<file path="src/rtl/ps2_host_tx_pkg.sv">
// rtl/ps2_host_tx_pkg.sv - shared states, error codes and command bytes for the PS/2 host link
package ps2_host_tx_pkg;

    typedef enum logic [2:0] {
        ST_IDLE,
        ST_INHIBIT,
        ST_REQ,
        ST_WAIT1,
        ST_SHIFT,
        ST_ACK,
        ST_RECOV
    } ps2_tx_state_t;

    localparam logic [1:0] ERR_OK    = 2'b00;
    localparam logic [1:0] ERR_NOACK = 2'b01;
    localparam logic [1:0] ERR_TMO   = 2'b10;

    localparam logic [7:0] PS2_CMD_LEDS  = 8'hED;
    localparam logic [7:0] PS2_CMD_RESET = 8'hFF;
    localparam logic [7:0] PS2_CMD_ECHO  = 8'hEE;

    localparam logic [3:0] EDGE_LAST = 4'd11;

    function automatic longint us_to_cyc(input longint freq_hz, input longint us);
        return freq_hz * us / 1000000;
    endfunction

    function automatic logic odd_parity(input logic [7:0] d);
        return ~^d;
    endfunction

endpackage

</file>
<file path="src/rtl/ps2_line_sync.sv">
// rtl/ps2_line_sync.sv - two-flop synchronizers for the PS/2 lines plus clock falling-edge strobe
module ps2_line_sync (
    input  logic CLK,
    input  logic nCLR,
    input  logic ps2_clk_in,
    input  logic ps2_data_in,
    output logic clk_sync,
    output logic data_sync,
    output logic clk_fall
);

    logic clk_meta;
    logic data_meta;
    logic clk_hist;

    // Idle bus level is high, so reset to 1 to avoid a phantom edge after reset.
    always_ff @(posedge CLK or negedge nCLR) begin
        if (!nCLR) begin
            clk_meta  <= 1'b1;
            clk_sync  <= 1'b1;
            clk_hist  <= 1'b1;
            data_meta <= 1'b1;
            data_sync <= 1'b1;
        end else begin
            clk_meta  <= ps2_clk_in;
            clk_sync  <= clk_meta;
            clk_hist  <= clk_sync;
            data_meta <= ps2_data_in;
            data_sync <= data_meta;
        end
    end

    assign clk_fall = clk_hist & ~clk_sync;

endmodule

</file>
<file path="src/rtl/ps2_host_tx.sv">
// rtl/ps2_host_tx.sv - host-to-device PS/2 command byte transmitter with open-drain line enables
module ps2_host_tx #(
    parameter int CLK_FREQ     = 5000000,
    parameter int INHIBIT_US   = 120,
    parameter int START_TMO_US = 15000,
    parameter int FRAME_TMO_US = 2000
) (
    input  logic       CLK,
    input  logic       nCLR,
    input  logic [7:0] tx_data,
    input  logic       tx_valid,
    output logic       tx_ready,
    input  logic       ps2_clk_in,
    input  logic       ps2_data_in,
    output logic       ps2_clk_oe,
    output logic       ps2_data_oe,
    output logic       busy,
    output logic       done,
    output logic [1:0] err
);
    import ps2_host_tx_pkg::*;

    localparam longint INHIBIT_CYC = us_to_cyc(CLK_FREQ, INHIBIT_US);
    localparam longint START_CYC   = us_to_cyc(CLK_FREQ, START_TMO_US);
    localparam longint FRAME_CYC   = us_to_cyc(CLK_FREQ, FRAME_TMO_US);
    localparam int     CNT_W       = $clog2(INHIBIT_CYC + START_CYC + FRAME_CYC);

    localparam logic [CNT_W-1:0] INHIBIT_LAST = CNT_W'(INHIBIT_CYC - 1);
    localparam logic [CNT_W-1:0] START_LAST   = CNT_W'(START_CYC - 1);
    localparam logic [CNT_W-1:0] FRAME_LAST   = CNT_W'(FRAME_CYC - 1);

    ps2_tx_state_t    state;
    logic [CNT_W-1:0] cnt;
    logic [3:0]       edge_cnt;
    logic [3:0]       edge_next;
    logic [8:0]       shreg;
    logic [1:0]       err_rec;
    logic             clk_sync;
    logic             data_sync;
    logic             clk_fall;
    logic             tmo;

    ps2_line_sync u_sync (
        .CLK         (CLK),
        .nCLR        (nCLR),
        .ps2_clk_in  (ps2_clk_in),
        .ps2_data_in (ps2_data_in),
        .clk_sync    (clk_sync),
        .data_sync   (data_sync),
        .clk_fall    (clk_fall)
    );

    assign edge_next = (edge_cnt == EDGE_LAST) ? edge_cnt : edge_cnt + 4'd1;

    // An edge landing on the final count still counts as on time.
    always_comb begin
        tmo = 1'b0;
        if (!clk_fall) begin
            if (state == ST_WAIT1)
                tmo = (cnt == START_LAST);
            else if (state == ST_SHIFT || state == ST_ACK)
                tmo = (cnt == FRAME_LAST);
        end
    end

    always_ff @(posedge CLK or negedge nCLR) begin
        if (!nCLR) begin
            state       <= ST_IDLE;
            cnt         <= '0;
            edge_cnt    <= '0;
            shreg       <= '0;
            err_rec     <= ERR_OK;
            tx_ready    <= 1'b1;
            busy        <= 1'b0;
            done        <= 1'b0;
            err         <= ERR_OK;
            ps2_clk_oe  <= 1'b0;
            ps2_data_oe <= 1'b0;
        end else begin
            done <= 1'b0;
            if (tmo) begin
                ps2_clk_oe  <= 1'b0;
                ps2_data_oe <= 1'b0;
                done        <= 1'b1;
                err         <= ERR_TMO;
                busy        <= 1'b0;
                state       <= ST_IDLE;
            end else begin
                case (state)
                    ST_IDLE: begin
                        tx_ready <= 1'b1;
                        if (tx_valid && tx_ready) begin
                            shreg      <= {odd_parity(tx_data), tx_data};
                            tx_ready   <= 1'b0;
                            busy       <= 1'b1;
                            ps2_clk_oe <= 1'b1;
                            cnt        <= '0;
                            edge_cnt   <= '0;
                            state      <= ST_INHIBIT;
                        end
                    end
                    ST_INHIBIT: begin
                        if (cnt == INHIBIT_LAST) begin
                            ps2_data_oe <= 1'b1;
                            state       <= ST_REQ;
                        end else begin
                            cnt <= cnt + 1'b1;
                        end
                    end
                    ST_REQ: begin
                        ps2_clk_oe <= 1'b0;
                        cnt        <= '0;
                        state      <= ST_WAIT1;
                    end
                    ST_WAIT1: begin
                        if (clk_fall) begin
                            edge_cnt    <= 4'd1;
                            ps2_data_oe <= ~shreg[0];
                            shreg       <= {1'b0, shreg[8:1]};
                            cnt         <= '0;
                            state       <= ST_SHIFT;
                        end else begin
                            cnt <= cnt + 1'b1;
                        end
                    end
                    ST_SHIFT: begin
                        cnt <= cnt + 1'b1;
                        if (clk_fall) begin
                            edge_cnt <= edge_next;
                            // Edges 2..9 carry data bits 1..7 and parity; edge 10 frees the line for stop.
                            if (edge_cnt == 4'd9) begin
                                ps2_data_oe <= 1'b0;
                                state       <= ST_ACK;
                            end else begin
                                ps2_data_oe <= ~shreg[0];
                                shreg       <= {1'b0, shreg[8:1]};
                            end
                        end
                    end
                    ST_ACK: begin
                        cnt <= cnt + 1'b1;
                        if (clk_fall) begin
                            edge_cnt <= edge_next;
                            err_rec  <= data_sync ? ERR_NOACK : ERR_OK;
                            state    <= ST_RECOV;
                        end
                    end
                    ST_RECOV: begin
                        if (clk_sync && data_sync) begin
                            done  <= 1'b1;
                            err   <= err_rec;
                            busy  <= 1'b0;
                            state <= ST_IDLE;
                        end
                    end
                    default: begin
                        ps2_clk_oe  <= 1'b0;
                        ps2_data_oe <= 1'b0;
                        busy        <= 1'b0;
                        state       <= ST_IDLE;
                    end
                endcase
            end
        end
    end

endmodule

</file>
<file path="config.mk">
export PLATFORM = asap7
export DESIGN_NAME = ps2_host_tx
export DESIGN_NICKNAME = d
export VERILOG_FILES = /design/src/rtl/ps2_host_tx_pkg.sv /design/src/rtl/ps2_line_sync.sv /design/src/rtl/ps2_host_tx.sv
export SDC_FILE = /design/constraint.sdc
export NUM_CORES = 1
export LEC_CHECK = 0
export BUFFER_PORTS_ARGS = -buffer_cell BUFx2_ASAP7_75t_R
export CORE_MARGIN = 0.5
export CORE_UTILIZATION = 45
export CORNER = WC
export DETAILED_ROUTE_END_ITERATION = 8
export GPL_TIMING_DRIVEN = 0
export PLACE_DENSITY = 0.67
export SETUP_SLACK_MARGIN = 30.0
export SLEW_MARGIN = 15
export SYNTH_ARGS = -nofsm -noshare
export SYNTH_HDL_FRONTEND = slang
export SYNTH_SLANG_ARGS = --single-unit
</file>
<file path="constraint.sdc">
# times in ps, capacitances in fF
create_clock -name CLK -period 500 [get_ports CLK]
set_clock_uncertainty 5 [all_clocks]
set_input_delay 50 -clock CLK [delete_from_list [all_inputs] [get_ports CLK]]
set_output_delay 50 -clock CLK [all_outputs]
set_load 1 [all_outputs]
</file>
==> results.txt, run 1 <==
----------------------------------------------------
[Die]
  Die extent in y ... 10.79 microns
  Number of cell rows ... 36
  Core area ... 94.48 sq um
  Top-level port count ... 20
  Horizontal die dimension ... 10.79 microns
  Starting density of the core ... 45.66%
  Area of the die ... 116.4 sq um

[CTS]
  TritonCTS Sinks ... 46
  Total clock buffers created by CTS ... 5
  Max clock buf depth ... 2
  Root buffer selected by CTS ... BUFx2_ASAP7_75t_R
  Clock edge transition at the registers on the reported setup and hold paths ... 71 ps
  Later-pin clock latency in the skew report ... 86 ps
  TritonCTS clock tree ... built
  Htree depth ... 2

[Hold path]
  Min-Delay Path Depth ... 3
  Tightest Hold Check Type ... primary input to flop

[Cells and area]
  Non-filler cells, final ... 503
  Fraction of layout cells with a size suffix above 1 ... 34.80%
  Post-synthesis to final-layout area growth ... 25.11%
  Final-stage net count ... 443
  ANT cells ... 0
  Number of inserted filler cells in the final layout ... 511

[Critical path]
  Kind of capture point of the worst setup path ... flop
  Crit-path max cell delay ... 107 ps
  Worst Reg2Reg Path Length in Cells ... 8
  CP Cell Sequence ... BUFx6f > OR4x2 > OR2x2 > OA21x2 > OR4x2 > BUFx6f > OA211x2 > OAI22x1
  Worst setup path class ... flop to flop
  Kind of cell with the highest combined delay on the critical path ... simple AND/OR/NAND/NOR gates
  Cell type of the slowest stage on the worst timing path ... DFFASRHQNx1_ASAP7_75t_R
  Arrival @ worst endpoint ... 568 ps
  Launching element type of the critical path ... flop
  Worst path required time ... 552 ps
  Highest fanout seen on the critical path ... 5
  Number of buffers and inverters on the critical path ... 2
  Crit path depth ... 8

[Detailed routing]
  Drt first pass iters ... 3
  Via count ... 3332
  Detailed Route WL ... 847 microns
  Mean routed wirelength per cell ... 1.684 microns
  1st-iter DRT viols ... 44
  Remaining DRCs ... 0
  Number of vias per cell after detailed routing ... 6.624
  Remaining number of nets flagged by the antenna check after routing ... 0

[Outcome]
  Violations in the final reports ... setup timing
  Result of the run ... complete, but fails checks

[STA]
  Hold violation count in the final report ... 0
  Setup repair after global routing missed its margin ... yes
  Min setup slack post-route ... -16.28 ps
  Fmax ... 1.937 GHz
  Max-Slew Margin vs Limit ... 57.51%
  Final number of setup-violating endpoints ... 11
  Min cycle time layout ... 516.3 ps
  Fin Hold WS ... 9.859 ps
  Final Max Tran Viols ... 0
  Share of the cycle needed by the critical path after routing ... 103.3%
  Pin slew with the least headroom to its limit ... 136.0 ps

[Yosys]
  Number of standard cells after synthesis ... 314
  Adder-Cell Fraction of Synth Area ... 0%
  Mean instance size in the synthesized netlist ... 0.1374 sq um
  Number of storage elements in the synthesis netlist ... 46
  Post-synthesis simple-gate area fraction ... 25.68%
  Count of unique library cells instantiated by Yosys ... 35
  Most instantiated flip-flop cell in the synthesis netlist ... DFFASRHQNx1_ASAP7_75t_R
  Area fraction in compound gates after synthesis ... 23.28%
  Fraction of registers with async set or reset after synthesis ... 100.0%
  Share of synthesized area occupied by flip-flops and latches ... 40.42%
  Combinational family with the most area after synthesis ... simple AND/OR/NAND/NOR gates
  Share of the synthesized netlist area taken by xor and xnor gates ... 2.974%
  Post-synthesis cell area ... 43.14 sq um
  Yosys warning total ... 1

[Placed design]
  Cell total after placement ... 452
  GPL Wtd Cong ... 0.5703
  Setup Slack @ Placement ... -65.60 ps
  Port Buf Inserts ... 19
  Post-DP HPWL ... 603.1 microns

[Global route]
  Largest net degree at the start of global routing ... 22
  GR Util All Layers ... 9.437%
  Wire length of the first global-routing pass ... 1379 microns
  Via count of the first global-routing pass ... 3063
  Overflow after GRT ... 0

[Power]
  Static leakage ... 557.3 nW
  Max IR drop VDD ... 2.991 mV
  Ratio of total power to cell area ... 8602 mW/mm^2
  Power after layout ... 0.4643 mW

[Job]
  Max capacitance violation total ... 0

----------------------------------------------------
[worst paths after layout]
path | start | to | slack, ps
setup / recovery | cnt[1] | cnt[4] | -16
hold / removal | tx_valid | tx_ready | 10
setup reg to reg | cnt[1] | cnt[4] | -16
hold reg to reg | u_sync.clk_meta | u_sync.clk_sync | 61
max in group asynchronous | nCLR | u_sync.clk_meta | 366
min in group asynchronous | nCLR | tx_ready | 23
[logic make-up after synthesis]
group,after synthesis
buf+inv,57
other cells,1
flops,46
compound gates,85
xor+xnor,8
simple gates,117
[power by group]
part,internal [mW],total [mW],switching (mW)
sequential,0.107,0.123,0.0163
combinational,0.143,0.295,0.152
clock,0.0167,0.0457,0.0290
total,0.267,0.464,0.197
[sequential cells by signal, indices dropped and copies added (netlist names), 2 cells and up]
| name | cells |
|---|---|
| cnt | 17 |
| edge_cnt | 4 |
| err | 2 |
| shreg | 9 |
| state | 3 |
[routing by layer]
layer  up-vias  wire length (microns)  track usage [%]
M1        1274                      -                -
M2        1881                    299            20.52
M3         153                    474            21.21
M4          24                     57            1.714
M5           0                     16            2.143
M6           0                      0                0
M7           -                      0                0
[synth_stat cells (2+ instances only)]
library cell | number | area [sq um]
AND2x2_ASAP7_75t_R | 6 | 0.5249
AND3x1_ASAP7_75t_R | 17 | 1.487
AND4x1_ASAP7_75t_R | 4 | 0.4082
AND5x1_ASAP7_75t_R | 2 | 0.2333
AO21x1_ASAP7_75t_R | 17 | 1.487
AO221x1_ASAP7_75t_R | 2 | 0.2916
AOI21x1_ASAP7_75t_R | 13 | 1.516
BUFx2_ASAP7_75t_R | 14 | 1.021
BUFx6f_ASAP7_75t_R | 3 | 0.4374
DFFASRHQNx1_ASAP7_75t_R | 46 | 17.44
INVx1_ASAP7_75t_R | 39 | 1.706
NAND2x1_ASAP7_75t_R | 34 | 2.974
NAND3x1_ASAP7_75t_R | 2 | 0.3208
NOR2x1_ASAP7_75t_R | 15 | 1.312
OA211x2_ASAP7_75t_R | 21 | 2.449
OA21x2_ASAP7_75t_R | 7 | 0.7144
OAI21x1_ASAP7_75t_R | 8 | 0.9331
OAI22x1_ASAP7_75t_R | 13 | 1.895
OR2x2_ASAP7_75t_R | 7 | 0.6124
OR3x1_ASAP7_75t_R | 15 | 1.312
OR4x1_ASAP7_75t_R | 5 | 0.5103
OR4x2_ASAP7_75t_R | 2 | 0.2333
OR5x1_ASAP7_75t_R | 4 | 0.4666
XNOR2x2_ASAP7_75t_R | 7 | 1.123
[final cells by class]
class	instances	area, sq um	share of cell area (%)
flip-flops and latches	46	17.44	32.31
well taps	72	2.100	3.890
clock buffers	6	0.5686	1.053
clock inverters	2	0.1895	0.3512
multi-input cells	210	22.54	41.76
plain buffers	18	1.823	3.377
tie cells	46	2.012	3.728
repair buffers	64	5.540	10.26
inverters	39	1.764	3.269
[worst reg2reg max path, delay by kind of cell, from the launching register on]
kind                   cells  stage delay, ps
AOI/OAI and AO/OA          3             117
buffers and inverters      2              72
DFF                        1             107
and+or+nand+nor            3             188
[cells in the final DEF (no fill, tap or decap), types with 2 or more instances in the layout]
master | Yosys | routed
BUFx3_ASAP7_75t_R | 1 | 9
OR2x2_ASAP7_75t_R | 7 | 7
OAI21x1_ASAP7_75t_R | 8 | 8
OR4x2_ASAP7_75t_R | 2 | 2
OA21x2_ASAP7_75t_R | 7 | 7
DFFASRHQNx1_ASAP7_75t_R | 46 | 46
BUFx12f_ASAP7_75t_R | 0 | 2
BUFx2_ASAP7_75t_R | 14 | 64
OAI22x1_ASAP7_75t_R | 13 | 13
BUFx6f_ASAP7_75t_R | 3 | 12
AOI21x1_ASAP7_75t_R | 13 | 13
NAND2x1_ASAP7_75t_R | 34 | 34
TIEHIx1_ASAP7_75t_R | 1 | 46
AND3x1_ASAP7_75t_R | 17 | 17
OR3x1_ASAP7_75t_R | 15 | 15
OR4x1_ASAP7_75t_R | 5 | 5
AND5x1_ASAP7_75t_R | 2 | 2
NOR2x1_ASAP7_75t_R | 15 | 15
INVx2_ASAP7_75t_R | 0 | 2
INVx1_ASAP7_75t_R | 39 | 36
OR5x1_ASAP7_75t_R | 4 | 4
AND2x2_ASAP7_75t_R | 6 | 6
AND4x1_ASAP7_75t_R | 4 | 4
XNOR2x2_ASAP7_75t_R | 7 | 7
INVx3_ASAP7_75t_R | 0 | 2
AO21x1_ASAP7_75t_R | 17 | 17
NAND3x1_ASAP7_75t_R | 2 | 2
OA211x2_ASAP7_75t_R | 21 | 21
AO221x1_ASAP7_75t_R | 2 | 2
[metrics by stage]
stage	setup TNS (ps)	area, sq um	utilization, %
2_1_floorplan	-177.6	45.13	-
3_3_place_gp	-651.4	48.61	51.45
3_5_place_dp	-682.8	49.15	52.02
4_1_cts	-159.2	52.74	55.82
5_1_grt	-235.2	53.98	57.13
6_report	-66.54	53.98	57.13
[timing repair]
action | 4_1_cts | 5_1_grt
gates resized for setup | 13 | 12
hold buffers | 10 | 0
setup endpoints to repair | 34 | 34
setup buffers | 20 | 11
hold endpoints to repair | 27 | 0
pin swaps | 8 | 10
gates cloned | 2 | 0
Power figures use the tool's default switching activity.
==> run 2: changes to the inputs <==
==> constraint.sdc (replaced) <==
# times in ps, capacitances in fF
create_clock -name CLK -period 500 [get_ports CLK]
set_clock_uncertainty 5 [all_clocks]
set_input_delay 50 -clock CLK [delete_from_list [all_inputs] [get_ports CLK]]
set_output_delay 50 -clock CLK [all_outputs]
set_load 5 [all_outputs]
==> results.txt, run 2 (synthesis results as in run 1) <==
----------------------------------------------------
[Critical path]
  CP Launch Point ... cnt[5]
  Launching element type of the critical path ... flop
  Worst reg-to-reg setup slack ... -13 ps
  Worst setup path class ... flop to flop
  Start of the worst register-to-register path ... cnt[5]
  Highest fanout seen on the critical path ... 5
  Endpoint of the most critical register-to-register path ... cnt[4]
  Worst path required time ... 552 ps
  Worst Reg2Reg Path Length in Cells ... 8
  Cell type of the slowest stage on the worst timing path ... DFFASRHQNx1_ASAP7_75t_R
  Destination of the critical timing path ... cnt[4]
  CP Cell Sequence ... BUFx3 > OR4x1 > OR3x1 > OA21x2 > OR4x2 > BUFx6f > OA211x2 > OAI22x1
  Arrival @ worst endpoint ... 565 ps
  Kind of capture point of the worst setup path ... flop
  Crit-path max cell delay ... 100 ps
  Crit path depth ... 8
  Number of buffers and inverters on the critical path ... 2
  Kind of cell with the highest combined delay on the critical path ... simple AND/OR/NAND/NOR gates

[Outcome]
  Result of the run ... complete, but fails checks
  Violations in the final reports ... setup timing

[Global route]
  GR Util All Layers ... 9.449%
  Overflow after GRT ... 0
  Largest net degree at the start of global routing ... 26
  Wire length of the first global-routing pass ... 1390 microns
  Via count of the first global-routing pass ... 3096

[Power]
  Static leakage ... 572.0 nW
  Max IR drop VDD ... 3.436 mV
  Ratio of total power to cell area ... 8574 mW/mm^2

[STA]
  Sum of negative setup slack ... -38.54 ps
  Max-Slew Margin vs Limit ... 58.80%
  Final Max Tran Viols ... 0
  Min cycle time layout ... 512.9 ps
  Min setup slack post-route ... -12.86 ps
  Fmax ... 1.950 GHz
  Share of the cycle needed by the critical path after routing ... 102.6%
  Pin slew with the least headroom to its limit ... 131.9 ps
  Final number of setup-violating endpoints ... 5
  Setup repair after global routing missed its margin ... yes
  Hold violation count in the final report ... 0

[Hold path]
  Tightest Hold Check Type ... primary input to flop

[Cells and area]
  Post-synthesis to final-layout area growth ... 26.33%
  Register with the most flip-flops ... cnt
  Area occupied by multi-input gates ... 22.69 sq um
  Non-filler cells, final ... 507
  Largest regs ... cnt x17, shreg x9, edge_cnt x4
  Final-stage net count ... 447
  Sequential cell area ... 17.44 sq um
  Max reg flops ... 17
  Number of inserted filler cells in the final layout ... 537
  Fraction of layout cells with a size suffix above 1 ... 35.40%
  ANT cells ... 0
  Commonest cells after routing, fill and taps aside ... BUFx2_ASAP7_75t_R (63), DFFASRHQNx1_ASAP7_75t_R (46), TIEHIx1_ASAP7_75t_R (46), INVx1_ASAP7_75t_R (37), NAND2x1_ASAP7_75t_R (33)
  Most frequent standard cell in the layout excluding fill and tap cells ... BUFx2_ASAP7_75t_R

[Placed design]
  Port Buf Inserts ... 19
  Post-DP HPWL ... 595.6 microns
  GPL Wtd Cong ... 0.5569
  Cell total after placement ... 452

[CTS]
  Total clock buffers created by CTS ... 5
  Root buffer selected by CTS ... BUFx2_ASAP7_75t_R
  Later-pin clock latency in the skew report ... 87 ps
  Max clock buf depth ... 2
  TritonCTS Sinks ... 46
  TritonCTS clock tree ... built
  Htree depth ... 2
  Clock edge transition at the registers on the reported setup and hold paths ... 73 ps

[Detailed routing]
  Remaining DRCs ... 0
  Detailed Route WL ... 849 microns
  Drt first pass iters ... 3
  Mean routed wirelength per cell ... 1.675 microns
  Remaining number of nets flagged by the antenna check after routing ... 0
  Number of vias per cell after detailed routing ... 6.600
  Via count ... 3346
  1st-iter DRT viols ... 69

[Die]
  Number of cell rows ... 36
  Die extent in y ... 10.79 microns
  Top-level port count ... 20
  Horizontal die dimension ... 10.79 microns
  Area of the die ... 116.4 sq um
  Starting density of the core ... 45.66%
  Core area ... 94.48 sq um

[Job]
  Max capacitance violation total ... 0

----------------------------------------------------
[run 2: worst min-delay path by stage]
stage	startpoint	to	cells after the start
floorplan	nCLR	tx_ready	0
global placement	ps2_clk_in	u_sync.clk_meta	1
detailed placement	nCLR	edge_cnt[1]	1
CTS	tx_valid	tx_ready	3
global route	tx_data[2]	shreg[2]	4
finish	tx_valid	tx_ready	3
[run 2: stage by stage]
stage / instance area, sq um / utilization [%] / hold slack, ps / worst slack, ps / total power, mW
after floorplan: 45.13 / - / 2.158 / -36.54 / 0.3632
after global placement: 48.61 / 51.45 / 51.87 / -62.99 / 0.3962
after detailed placement: 49.21 / 52.08 / 40.87 / -62.98 / 0.3989
after CTS: 53.13 / 56.23 / 5.586 / -10.49 / 0.4630
after global routing: 54.50 / 57.69 / 3.330 / -19.63 / 0.4862
final: 54.50 / 57.69 / 5.200 / -12.86 / 0.4673
[run 2: power by group]
group          total, mW  leakage [nW]  internal [mW]  switching (mW)
clock network     0.0414          8.60         0.0107          0.0308
logic              0.301           462          0.144           0.157
registers          0.124           102          0.107          0.0176
[run 2: repair_timing]
| action | in CTS | in global routing |
|---|---|---|
| cloned | 2 | 0 |
| hold endpoints to repair | 48 | 0 |
| resized for setup | 20 | 12 |
| setup buffers | 25 | 10 |
| endpoints found under the setup margin | 34 | 26 |
| pin swaps | 9 | 15 |
| hold buffers | 10 | 0 |
[run 2: metal layers]
metal  part of all wire [%]  wire length, microns  GRT usage [%]
M2                       36                   304          20.67
M3                       56                   476          21.49
M4                      6.4                    54          1.643
M5                      1.4                    12          1.737
M6                        0                     0              0
M7                        0                     0              0
[run 2: worst min-delay path: cells and delay by family]
kind | cells | cell delay (ps)
AO/OA/AOI/OAI | 1 | 16
AND/OR/NAND/NOR | 1 | 45
buffers and inverters | 1 | 23
[run 2: final cells by class]
| class | instances | share of cell area (%) |
|---|---|---|
| Sequential cell | 46 | 32.00 |
| Timing Repair Buffer | 68 | 11.05 |
| Tap cell | 72 | 3.852 |
| Tie cell | 46 | 3.692 |
| Clock buffer | 5 | 0.6688 |
| Inverter | 39 | 3.210 |
| Buffer | 18 | 3.451 |
| Clock inverter | 3 | 0.4548 |
| Multi-Input combinational cell | 210 | 41.63 |
==> run 3: changes to the inputs <==
--- a/config.mk
+++ b/config.mk
@@ -10,9 +10,8 @@
 export CORE_UTILIZATION = 45
 export CORNER = WC
 export DETAILED_ROUTE_END_ITERATION = 8
-export GPL_TIMING_DRIVEN = 0
 export PLACE_DENSITY = 0.67
-export SETUP_SLACK_MARGIN = 30.0
+export SETUP_SLACK_MARGIN = 20.0
 export SLEW_MARGIN = 15
 export SYNTH_ARGS = -nofsm -noshare
 export SYNTH_HDL_FRONTEND = slang
==> results.txt, run 3 (synthesis results as in run 1) <==
----------------------------------------------------
[STA]
  Min setup slack post-route ... 16.64 ps
  Final Max Tran Viols ... 0
  Final number of setup-violating endpoints ... 0
  Pin slew with the least headroom to its limit ... 136.5 ps
  Max-Slew Margin vs Limit ... 57.36%
  Share of the cycle needed by the critical path after routing ... 96.67%
  Hold violation count in the final report ... 0
  Setup repair after global routing missed its margin ... yes
  Fmax ... 2.069 GHz
  Min cycle time layout ... 483.4 ps

[Die]
  Number of cell rows ... 36
  Top-level port count ... 20
  Core area ... 94.48 sq um
  Starting density of the core ... 45.66%
  Horizontal die dimension ... 10.79 microns
  Area of the die ... 116.4 sq um
  Die extent in y ... 10.79 microns

[Global route]
  Largest net degree at the start of global routing ... 16
  Via count of the first global-routing pass ... 3076
  GR Util All Layers ... 9.581%
  Overflow after GRT ... 0
  Wire length of the first global-routing pass ... 1387 microns

[Placed design]
  Port Buf Inserts ... 19
  Setup Slack @ Placement ... 13.58 ps
  Post-placement cell area ... 49.67 sq um
  GPL Wtd Cong ... 0.5827
  Post-DP HPWL ... 642.7 microns
  Cell total after placement ... 467

[CTS]
  Htree depth ... 2
  Later-pin clock latency in the skew report ... 86 ps
  Total clock buffers created by CTS ... 5
  Clock edge transition at the registers on the reported setup and hold paths ... 72 ps
  TritonCTS Sinks ... 46
  TritonCTS clock tree ... built
  Root buffer selected by CTS ... BUFx2_ASAP7_75t_R
  Max clock buf depth ... 2

[Detailed routing]
  Number of vias per cell after detailed routing ... 6.757
  1st-iter DRT viols ... 94
  Remaining number of nets flagged by the antenna check after routing ... 0
  Via count ... 3311
  Detailed Route WL ... 860 microns
  Remaining DRCs ... 0
  Mean routed wirelength per cell ... 1.755 microns
  Drt first pass iters ... 2

[Critical path]
  CP Cell Sequence ... OR4x1 > OR3x1 > OA21x2 > OR4x2 > BUFx6f > AOI21x1 > AO221x2
  Launching element type of the critical path ... flop
  Cell type of the slowest stage on the worst timing path ... DFFASRHQNx1_ASAP7_75t_R
  Worst setup path class ... flop to flop
  Arrival @ worst endpoint ... 536 ps
  Kind of capture point of the worst setup path ... flop
  Highest fanout seen on the critical path ... 8
  Kind of cell with the highest combined delay on the critical path ... simple AND/OR/NAND/NOR gates
  Crit-path max cell delay ... 111 ps
  Worst path required time ... 553 ps
  Number of buffers and inverters on the critical path ... 1

[Power]
  Portion of total power attributed to sequential cells ... 27.0%
  Total net switching power ... 0.2025 mW
  Relative contribution of combinational cells to total power ... 62.9%
  Max IR drop VDD ... 3.960 mV
  Clock share of power ... 10.1%
  Ratio of total power to cell area ... 8877 mW/mm^2
  Internal power component ... 0.2561 mW
  Sw frac ... 44.11%
  Static leakage ... 500.7 nW

[Cells and area]
  Max reg flops ... 17
  Number of inserted filler cells in the final layout ... 527
  Fraction of layout cells with a size suffix above 1 ... 31.82%
  Area occupied by multi-input gates ... 22.41 sq um
  Final-stage net count ... 430
  Sequential cell area ... 17.44 sq um
  Register with the most flip-flops ... cnt
  Post-synthesis to final-layout area growth ... 19.91%
  Most frequent standard cell in the layout excluding fill and tap cells ... BUFx2_ASAP7_75t_R
  ANT cells ... 0
  Commonest cells after routing, fill and taps aside ... BUFx2_ASAP7_75t_R (67), DFFASRHQNx1_ASAP7_75t_R (46), TIEHIx1_ASAP7_75t_R (46), INVx1_ASAP7_75t_R (39), NAND2x1_ASAP7_75t_R (34)
  Largest regs ... cnt x17, shreg x9, edge_cnt x4
  Finished layout cell area ... 51.73 sq um
  Non-filler cells, final ... 490

[Outcome]
  Result of the run ... finished, final reports clean

[Job]
  Max capacitance violation total ... 0

[Hold path]
  Tightest Hold Check Type ... primary input to asynchronous set/reset pin

----------------------------------------------------
-- run 3: worst paths after layout --
path,start,end,slack (ps),cells after the start
min reg2reg,u_sync.data_meta,u_sync.data_sync,60,1
min in group CLK,tx_data[4],shreg[4],11,4
max,cnt[4],cnt[3],17,7
min,nCLR,u_sync.clk_hist,4,3
max in group asynchronous,nCLR,cnt[5],372,4
max reg2reg,cnt[4],cnt[3],17,7
-- run 3: layer usage --
layer  GRT usage (%)  up-vias  wire length [microns]  part of all wire (%)
M7                 0        -                      0                     0
M1                 -     1249                      -                     -
M5             1.811        0                     14                   1.6
M6                 0        0                      0                     0
M4             1.714       27                     68                   7.9
M3             21.54      184                    479                    56
M2             21.17     1851                    297                    35
-- run 3: cell type report --
type                    count  area share [%]
multi-input cells         210           43.32
flip-flops and latches     46           33.71
repair buffers             69           10.26
well taps                  72           4.059
tie cells                  46           3.890
inverters                  39           3.298
clock buffers               6           1.099
clock inverters             2          0.3664
-- run 3: worst reg2reg max path: stages, from the launching register on --
cell	delay, ps
DFFASRHQNx1_ASAP7_75t_R	111
OR4x1_ASAP7_75t_R	68
OR3x1_ASAP7_75t_R	47
OA21x2_ASAP7_75t_R	37
OR4x2_ASAP7_75t_R	93
BUFx6f_ASAP7_75t_R	43
AOI21x1_ASAP7_75t_R	19
AO221x2_ASAP7_75t_R	34
-- run 3: per-stage QoR --
stage / TNS (ps) / utilization (%) / hold WS, ps / power, mW
2_1_floorplan: -178.7 / - / 2.158 / 0.3631
3_3_place_gp: 0 / 52.58 / 51.84 / 0.4010
3_5_place_dp: 0 / 52.58 / 51.89 / 0.4037
4_1_cts: 0 / 54.49 / 6.403 / 0.4575
5_1_grt: 0 / 54.75 / 4.211 / 0.4765
6_report: 0 / 54.75 / 3.872 / 0.4592
-- run 3: power groups by stage --
stage | Sequential (mW) | Clock (mW) | Combinational, mW
after global routing | 0.125 | 0.0494 | 0.302
final | 0.124 | 0.0464 | 0.289
after floorplan | 0.127 | 0 | 0.236
after detailed placement | 0.126 | 0 | 0.277
after global placement | 0.126 | 0 | 0.275
after CTS | 0.124 | 0.0474 | 0.286
-- run 3: what timing repair did --
item | 4_1_cts | 5_1_grt
setup buffers | 3 | 3
hold buffers | 9 | 0
endpoints found under the setup margin | 20 | 22
gates resized for setup | 4 | 2
pin swaps | 3 | 4
hold endpoints to repair | 21 | 0
